--- src/rtl/prsc_sched_pkg.sv ---
// prsc_sched_pkg: shared types, default sizes and helpers for the shared
// prescaler scheduler (prsc_sched) and its round-robin arbiter.
package prsc_sched_pkg;

  localparam int DEF_NUM_REQ = 4;
  localparam int DEF_DIV_W   = 4;
  localparam int DEF_BURST_W = 8;
  // Widest divide field eff_div can handle.
  localparam int MAX_DIV_W   = 16;

  typedef enum logic [1:0] {
    S_IDLE = 2'd0,
    S_LOAD = 2'd1,
    S_RUN  = 2'd2
  } state_e;

  // A divide ratio of zero behaves like one (tick every cycle).
  function automatic logic [MAX_DIV_W-1:0] eff_div(input logic [MAX_DIV_W-1:0] d);
    return (d == '0) ? MAX_DIV_W'(1) : d;
  endfunction

endpackage

--- src/rtl/prsc_sched_rr_arbiter.sv ---
// rr_arbiter: combinational round-robin pick. Searches upward from ptr with
// wrap and returns the first active requester as one-hot plus its index.
// Caller is responsible for only using the result when req is nonzero.
module rr_arbiter #(
  parameter int NUM_REQ = 4,
  parameter int IW      = $clog2(NUM_REQ)
) (
  input  logic [NUM_REQ-1:0] req,
  input  logic [IW-1:0]      ptr,
  output logic [NUM_REQ-1:0] gnt,
  output logic [IW-1:0]      idx
);

  logic [IW:0]   sum;
  logic [IW-1:0] j;
  logic          found;

  // Walk candidates ptr, ptr+1, ... (mod NUM_REQ); first active one wins.
  always_comb begin
    gnt   = '0;
    idx   = '0;
    found = 1'b0;
    sum   = '0;
    j     = '0;
    for (int i = 0; i < NUM_REQ; i++) begin
      sum = {1'b0, ptr} + (IW+1)'(i);
      if (sum >= (IW+1)'(NUM_REQ)) sum = sum - (IW+1)'(NUM_REQ);
      j = sum[IW-1:0];
      if (!found && req[j]) begin
        found  = 1'b1;
        gnt[j] = 1'b1;
        idx    = j;
      end
    end
  end

endmodule

--- src/rtl/prsc_sched.sv ---
// prsc_sched: one shared tick prescaler time-multiplexed between NUM_REQ
// timer requesters. IDLE arbitrates round-robin and latches the winner's
// divide/burst, LOAD presents the grant, RUN emits burst ticks spaced by the
// effective divide ratio, then the grant is released for one IDLE cycle.
// Optional build macro PRSC_SCHED_ABORT_EN: adds abort_o and cancels a burst
// when the granted requester drops its request during RUN.
module prsc_sched
  import prsc_sched_pkg::*;
#(
  parameter int NUM_REQ = DEF_NUM_REQ,
  parameter int DIV_W   = DEF_DIV_W,
  parameter int BURST_W = DEF_BURST_W
) (
  input  logic                       clk_i,
  input  logic                       rstn_i,
  input  logic                       en_i,
  input  logic [NUM_REQ-1:0]         req_i,
  input  logic [NUM_REQ*DIV_W-1:0]   div_i,
  input  logic [NUM_REQ*BURST_W-1:0] burst_i,
  output logic [NUM_REQ-1:0]         gnt_o,
  output logic                       tick_o,
  output logic [NUM_REQ-1:0]         done_o,
  output logic                       busy_o
`ifdef PRSC_SCHED_ABORT_EN
  ,
  output logic                       abort_o
`endif
);

  localparam int IW = $clog2(NUM_REQ);

  state_e                          state;
  logic   [IW-1:0]                 ptr;
  logic   [IW-1:0]                 ptr_nxt;
  logic   [NUM_REQ-1:0]            arb_gnt;
  logic   [IW-1:0]                 arb_idx;
  logic   [NUM_REQ-1:0][DIV_W-1:0]   div_arr;
  logic   [NUM_REQ-1:0][BURST_W-1:0] burst_arr;
  logic   [DIV_W-1:0]              div_lat;   // already max(div,1)
  logic   [DIV_W-1:0]              div_cnt;
  logic   [DIV_W-1:0]              cnt_nxt;
  logic   [BURST_W-1:0]            tick_cnt;
  logic                            hit;
  logic                            last;
  logic                            abort_hit;

  assign div_arr   = div_i;
  assign burst_arr = burst_i;

  rr_arbiter #(.NUM_REQ(NUM_REQ), .IW(IW)) u_arb (
    .req (req_i),
    .ptr (ptr),
    .gnt (arb_gnt),
    .idx (arb_idx)
  );

  // Next pointer is one past the winner, wrapping at NUM_REQ.
  assign ptr_nxt = (arb_idx == IW'(NUM_REQ-1)) ? '0 : arb_idx + IW'(1);

  // Divider step: the cycle that reaches the effective ratio produces a tick.
  assign cnt_nxt = div_cnt + DIV_W'(1);
  assign hit     = (cnt_nxt == div_lat);
  assign last    = (tick_cnt == BURST_W'(1));

`ifdef PRSC_SCHED_ABORT_EN
  // Granted requester let go of its request while the burst is running.
  assign abort_hit = (state == S_RUN) && ((gnt_o & req_i) == '0);
`else
  assign abort_hit = 1'b0;
`endif

  // Scheduler FSM with registered outputs; en_i low freezes everything but
  // still lets one-cycle pulses fall.
  always_ff @(posedge clk_i or posedge rstn_i) begin
    if (rstn_i) begin
      state    <= S_IDLE;
      ptr      <= '0;
      div_lat  <= '0;
      div_cnt  <= '0;
      tick_cnt <= '0;
      gnt_o    <= '0;
      tick_o   <= 1'b0;
      done_o   <= '0;
      busy_o   <= 1'b0;
`ifdef PRSC_SCHED_ABORT_EN
      abort_o  <= 1'b0;
`endif
    end else begin
      tick_o <= 1'b0;
      done_o <= '0;
`ifdef PRSC_SCHED_ABORT_EN
      abort_o <= 1'b0;
`endif
      if (en_i) begin
        case (state)
          S_IDLE: begin
            if (gnt_o != '0) begin
              // Release cycle after done/abort: drop grant, no arbitration.
              gnt_o  <= '0;
              busy_o <= 1'b0;
            end else if (req_i != '0) begin
              gnt_o    <= arb_gnt;
              busy_o   <= 1'b1;
              ptr      <= ptr_nxt;
              div_lat  <= DIV_W'(eff_div(MAX_DIV_W'(div_arr[arb_idx])));
              tick_cnt <= burst_arr[arb_idx];
              div_cnt  <= '0;
              // Empty burst completes inside LOAD.
              if (burst_arr[arb_idx] == '0) done_o <= arb_gnt;
              state    <= S_LOAD;
            end
          end
          S_LOAD, S_RUN: begin
            if (state == S_LOAD && tick_cnt == '0) begin
              gnt_o  <= '0;
              busy_o <= 1'b0;
              state  <= S_IDLE;
            end else if (abort_hit) begin
`ifdef PRSC_SCHED_ABORT_EN
              abort_o <= 1'b1;
`endif
              state <= S_IDLE;
            end else if (hit) begin
              tick_o   <= 1'b1;
              div_cnt  <= '0;
              tick_cnt <= tick_cnt - BURST_W'(1);
              if (last) begin
                done_o <= gnt_o;
                state  <= S_IDLE;
              end else begin
                state  <= S_RUN;
              end
            end else begin
              div_cnt <= cnt_nxt;
              state   <= S_RUN;
            end
          end
          default: state <= S_IDLE;
        endcase
      end
    end
  end

endmodule

--- config.mk ---
export PLATFORM = ihp-sg13g2
export DESIGN_NAME = prsc_sched
export DESIGN_NICKNAME = d
export VERILOG_FILES = /design/src/rtl/prsc_sched_pkg.sv /design/src/rtl/prsc_sched_rr_arbiter.sv /design/src/rtl/prsc_sched.sv
export SDC_FILE = /design/constraint.sdc
export NUM_CORES = 1
export LEC_CHECK = 0
export BUFFER_PORTS_ARGS = -buffer_cell sg13g2_buf_2
export CORE_MARGIN = 20
export CORE_UTILIZATION = 35
export CTS_CLUSTER_DIAMETER = 60
export DETAILED_ROUTE_END_ITERATION = 7
export PLACE_DENSITY = 0.54
export SKIP_LAST_GASP = 1
export SYNTH_ARGS = -nofsm -noshare
export SYNTH_HDL_FRONTEND = slang
export SYNTH_SLANG_ARGS = --single-unit
--- constraint.sdc ---
create_clock -name clk_i -period 1.85 [get_ports clk_i]
set_clock_uncertainty 0.1 [all_clocks]
set_input_delay 0.185 -clock clk_i [delete_from_list [all_inputs] [get_ports clk_i]]
set_output_delay 0.185 -clock clk_i [all_outputs]
set_load 0.005 [all_outputs]
==> summary.txt, run 1 <==
Timing
  • Max_slew headroom: 0.877
  • Setup Total Neg Slack: 0 ps
  • Top achievable clock speed: ~570 MHz
  • Worst Max-Slew Pin Slew: slightly above 300 ps
  • # setup viols final: 0
  • Tcrit/Tclk final: 0.941
  • Max-fanout violation count: 0
  • Max-slew violation count: 0
  • Final hold violations: 0
  • Period minus WS final: 1740 ps

Final layout
  • N_diodes: 0
  • Most common cell after layout, fill and taps aside: buf_2
  • Final #Nets: 387
  • Finished Layout Cells: 332
  • Fraction of layout cells with a size suffix above 1: 0.244
  • Most frequent cells in the layout: buf_2, o21ai_1, dfrbpq_1
  • Area grow syn2layout: 23.2%

Global route
  • First-pass GRT wire length: 13200 um
  • Initial antenna violation count: 0
  • Largest net degree at the start of global routing: 9
  • Vias in the first global route: 2156
  • Gr ovfl total: 0
  • Total GRT Usage: 0.0592

Route
  • WL final: roughly 8600 um
  • Post-DRT Antenna Nets: 0
  • Initial detailed-routing violation count: 100
  • First drt pass iteration count: 4
  • Avg WL per Cell: 25.8 um
  • Routed vias/inst: a little over 6
  • DR vias: 2021
  • DRC: 0

Synthesis
  • Mapped Nets: about 290
  • Netlist cell types: 32
  • Cells after synthesis: 237
  • Synth Flop Type: dfrbpq_1
  • Syn_area_per_cell: 15.8 sq um
  • Sequential share of the synthesized area: 0.393
  • Synthesis-stage register bit count: 30
  • Synthesis Warnings: 1
  • Synth Cell Area: 3740 sq um

Floorplanning
  • Die Y: 143 um
  • Num rows: 26
  • Chip width: 143 um
  • Tapcells: 0
  • Starting Density: 0.370
  • Core Box Area: 10100 sq um
  • Io pins: 65
  • Die Footprint: ~21000 sq um

Placed design
  • Buffers on Ports: 64
  • Final HPWL DP: 7070 um
  • Inst Count DP: around 320
  • GPL Wtd Cong: 0.573

Power
  • Total Power: 2990 uW
  • PwrDens: about 650 nW/um^2
  • Pleak: 0.362 uW
  • Peak VDD IR: slightly above 4 mV

CTS
  • Worst-skew pair later-pin latency: 220 ps
  • CTS buffer count: 9
  • Number of hold buffers added after cts: 0
  • H-tree depth: 3
  • Clock Sinks: 30
  • Clock Pin Slew Worst Setup and Hold Paths: 40 ps
  • CTS tree: built
  • Max clock buf depth: 2
  • CTS root buffer: buf_4

Worst setup path
  • Crit start category: register
  • Worst-path fanout max: 7
  • WP data required: 1840 ps
  • Crit path DAT: 1730 ps
  • Crit end category: register
  • Setup CP Type: reg2reg

Status
  • Status: finished clean

Min path
  • Worst min path class: in2reg

Job
  • Max_cap viols: 0
where the power goes:
part           switching [uW]  internal [uW]  total, uW
sequential                147           1210       1350
combinational             659            643       1300
clock                     157            181        338
metrics by stage:
stage,worst slack (ps),utilization,hold slack [ps],area (sq um)
after floorplan,228,-,159,3740
after global placement,61.2,0.439,177,4430
after detailed placement,19.4,0.439,179,4430
after CTS,29.7,0.453,59.6,4570
after global routing,-11.2,0.456,63.6,4600
final,109,0.456,63.0,4600
cell families (layout without fill, tap and decap cells):
kind of cell,Yosys count,in the layout,synth area share
multiplexers,15,15,0.137
AO/OA/AOI/OAI,64,64,0.168
XOR/XNOR,5,5,0.0194
AND/OR/NAND/NOR,93,93,0.226
flip-flops,30,30,0.393
buffers and inverters,30,125,0.0558
cell usage after synthesis, types with 4 or more instances:
cell type   n  area share
inv_1      20       0.029
dfrbpq_1   30        0.39
nor2b_1     4      0.0097
nand2b_1    5       0.012
nor2_1     10       0.019
and2_1      4      0.0097
or3_1       5       0.017
nand3_1    11       0.027
nand2_1    26       0.050
o21ai_1    37       0.090
nor3_1      9       0.022
mux4_1     12        0.12
a22oi_1    11       0.032
a21oi_1     9       0.022
a21o_1      5       0.017
buf_1       6       0.012
nor4_1      5       0.015
state kept, by name, summed over array words and instances (netlist names):
register,flops
busy_o,1
div_cnt,4
div_lat,4
done_o,4
gnt_o,4
ptr,2
state,2
tick_cnt,8
tick_o,1
layer usage:
metal	vias to the layer above	routed length [um]	track usage
Metal1	1088	-	-
Metal4	0	54	0
Metal2	922	4410	0.139
Metal5	-	0	0
Metal3	11	4080	0.102
final cells by class:
cell class,instances,area [sq um]
fillers,632,5490
inverters,20,109
clock inverters,2,10.9
multi-input cells,177,2060
flip-flops and latches,30,1470
repair buffers,94,822
clock buffers,9,131
critical path, cell delays in order, from the launching register on:
cell and delay (ps):
dfrbpq_2 220, nand2_1 60, o21ai_1 50, a221oi_1 200
buf_8 150, mux4_1 230, or4_1 210, or4_1 260
o21ai_1 130
worst paths after layout:
kind,cells past startpoint,slack [ps],to,startpoint
worst max-delay path,8,110,done_o[3],ptr[1]
worst min-delay path,2,60,state[0],en_i
worst max register to register,8,110,done_o[3],ptr[1]
worst min register to register,2,190,busy_o,busy_o
max in group asynchronous,3,1190,tick_cnt[0],rstn_i
min in group asynchronous,2,170,tick_o,rstn_i
timing repair:
item,4_1_cts,5_1_grt
hold endpoints to repair,0,0
setup endpoints to repair,0,5
gates resized for setup,0,1
setup buffers,0,4
No activity file was read; power rests on OpenSTA's default activity.
==> run 2: changes to the inputs <==
--- a/config.mk
+++ b/config.mk
@@ -7,10 +7,11 @@
 export LEC_CHECK = 0
 export BUFFER_PORTS_ARGS = -buffer_cell sg13g2_buf_2
 export CORE_MARGIN = 20
-export CORE_UTILIZATION = 35
+export CORE_UTILIZATION = 30
 export CTS_CLUSTER_DIAMETER = 60
 export DETAILED_ROUTE_END_ITERATION = 7
-export PLACE_DENSITY = 0.54
+export GPL_TIMING_DRIVEN = 0
+export PLACE_DENSITY = 0.47
 export SKIP_LAST_GASP = 1
 export SYNTH_ARGS = -nofsm -noshare
 export SYNTH_HDL_FRONTEND = slang
==> run 2 against run 1 <==
  * Global-route usage shrank 0.26 points
  * Hold slack improved by 7.0 ps
  * Flip-flop and latch count unchanged
  * Register-to-register slack got worse by 40 ps
  * Non-clock buffer count up 12
  * Via count rose by 3.5%
  * Clock power is 3% higher
==> summary.txt, run 2 (synthesized netlist as in run 1, its figures left out) <==
Route
  • WL final: 9480 um
  • First drt pass iteration count: 4
  • Metal3 routed WL: between 4000 and 5000 um
  • Routed vias/inst: 6.08
  • Initial detailed-routing violation count: 124
  • WL Metal4: 61 um
  • Post-DRT Antenna Nets: 0
  • Metal2 Wirelength: a little under 5000 um
  • Avg WL per Cell: 27.6 um
  • DR vias: approximately 2100
  • DRC: 0

Global route
  • First-pass GRT wire length: 14700 um
  • Initial antenna violation count: 0
  • Total GRT Usage: 0.0566
  • Gr ovfl total: 0
  • Vias in the first global route: 2300
  • Largest net degree at the start of global routing: 9

Worst setup path
  • Crit end category: register
  • Worst-path fanout max: 7
  • Reg-to-Reg End: done_o[0]
  • Worst Reg-to-Reg Cells: 10
  • Setup CP Type: reg2reg
  • Worst r2r src: ptr[1]
  • R2R Setup Slk: between 60 and 70 ps
  • Crit start category: register
  • Crit path DAT: 1770 ps
  • WP data required: 1830 ps

CTS
  • CTS root buffer: buf_4
  • Number of hold buffers added after cts: 0
  • Max clock buf depth: 2
  • Clock Pin Slew Worst Setup and Hold Paths: 40 ps
  • CTS tree: built
  • H-tree depth: 3
  • CTS buffer count: 9
  • Clock Sinks: 30
  • Worst-skew pair later-pin latency: between 200 and 250 ps

Timing
  • Setup WS post-layout: between 60 and 70 ps
  • Worst Max-Slew Pin Slew: 386 ps
  • Setup Total Neg Slack: 0 ps
  • Hold_ws: 70.1 ps
  • # setup viols final: 0
  • RSZ-0062 raised after global routing: yes
  • Final hold violations: 0
  • Max-fanout violation count: 0
  • Period minus WS final: 1780 ps
  • Max_slew headroom: 0.846
  • Tcrit/Tclk final: 0.963
  • Max-slew violation count: 0
  • Top achievable clock speed: ~560 MHz

Final layout
  • Most common cell after layout, fill and taps aside: buf_2
  • Final #Nets: ~400
  • Most frequent cells in the layout: buf_2, o21ai_1, buf_1
  • Fraction of layout cells with a size suffix above 1: 0.265
  • Top reg by flops: tick_cnt
  • Post-layout util: 0.407
  • Area grow syn2layout: 28.2%
  • N_diodes: 0
  • Max FFs per register: 8

Job
  • Max_cap viols: 0

Min path
  • Worst hold start: en_i
  • Hold path cells: 2
  • Worst min path class: in2reg
  • Hold Path End: state[0]

Floorplanning
  • Starting Density: 0.317
  • Io pins: between 60 and 70
  • Tapcells: 0
  • Chip width: 152 um
  • Core Box Area: 11800 sq um
  • Num rows: 28
  • Die Y: 152 um
  • Die Footprint: 23000 sq um

Placed design
  • Buffers on Ports: 64
  • GPL Wtd Cong: between 0.5 and 0.6
  • Final HPWL DP: 7530 um
  • Post-Place Setup Slack: -611 ps

Power
  • Peak VDD IR: 5.28 mV
  • PwrDens: 663 nW/um^2
  • Pleak: 0.458 uW

Status
  • Status: finished clean
-- run 2: final cells by class --
cell class	instances	area (sq um)
clock inverters	2	10.9
flip-flops and latches	30	1470
clock buffers	9	131
multi-input cells	177	2080
fillers	764	6990
repair buffers	97	911
inverters	20	109
plain buffers	9	76.2
-- run 2: worst max-delay path by stage --
stage                       endpoint  cells after the start  slack (ps)  startpoint
after CTS                  done_o[0]                     10          10      ptr[1]
after global routing       done_o[1]                     10         -50      ptr[1]
after global placement     done_o[0]                      9         -80    req_i[2]
after floorplan            done_o[1]                      9         230      ptr[1]
after detailed placement  div_lat[0]                     12        -610      ptr[1]
final                      done_o[0]                     10          70      ptr[1]
-- run 2: power by group --
part,total (uW),internal [uW],switching [uW]
registers,1340,1210,137
clock network,348,181,166
logic,1480,746,738
-- run 2: routing by layer --
layer   vias up  global-route usage  part of all wire
Metal3       15              0.0999              0.48
Metal4        0            0.000197            0.0064
Metal1     1114                   -                 -
Metal5        -                   0                 0
Metal2      963               0.129              0.51
-- run 2: stage by stage --
step	instance area, sq um	cells	power [uW]
global route	4790	344	3390
floorplan	3740	237	2300
finish	4790	344	3170
global placement	4320	301	2620
CTS	4670	333	3110
detailed placement	4410	314	2690
-- run 2: timing repair --
item                                    CTS  global route
hold endpoints to repair                  0             0
endpoints found under the setup margin   16            10
pin swaps                                 5             6
resized for setup                        14             6
setup buffers                             9            11
-- run 2: critical path, stage by stage, from the launching register on --
cell	delay, ps
dfrbpq_2	190
buf_8	80
nand2_2	40
o21ai_1	60
a221oi_1	140
buf_2	130
buf_8	90
mux4_1	230
or4_1	210
or4_1	250
o21ai_1	110
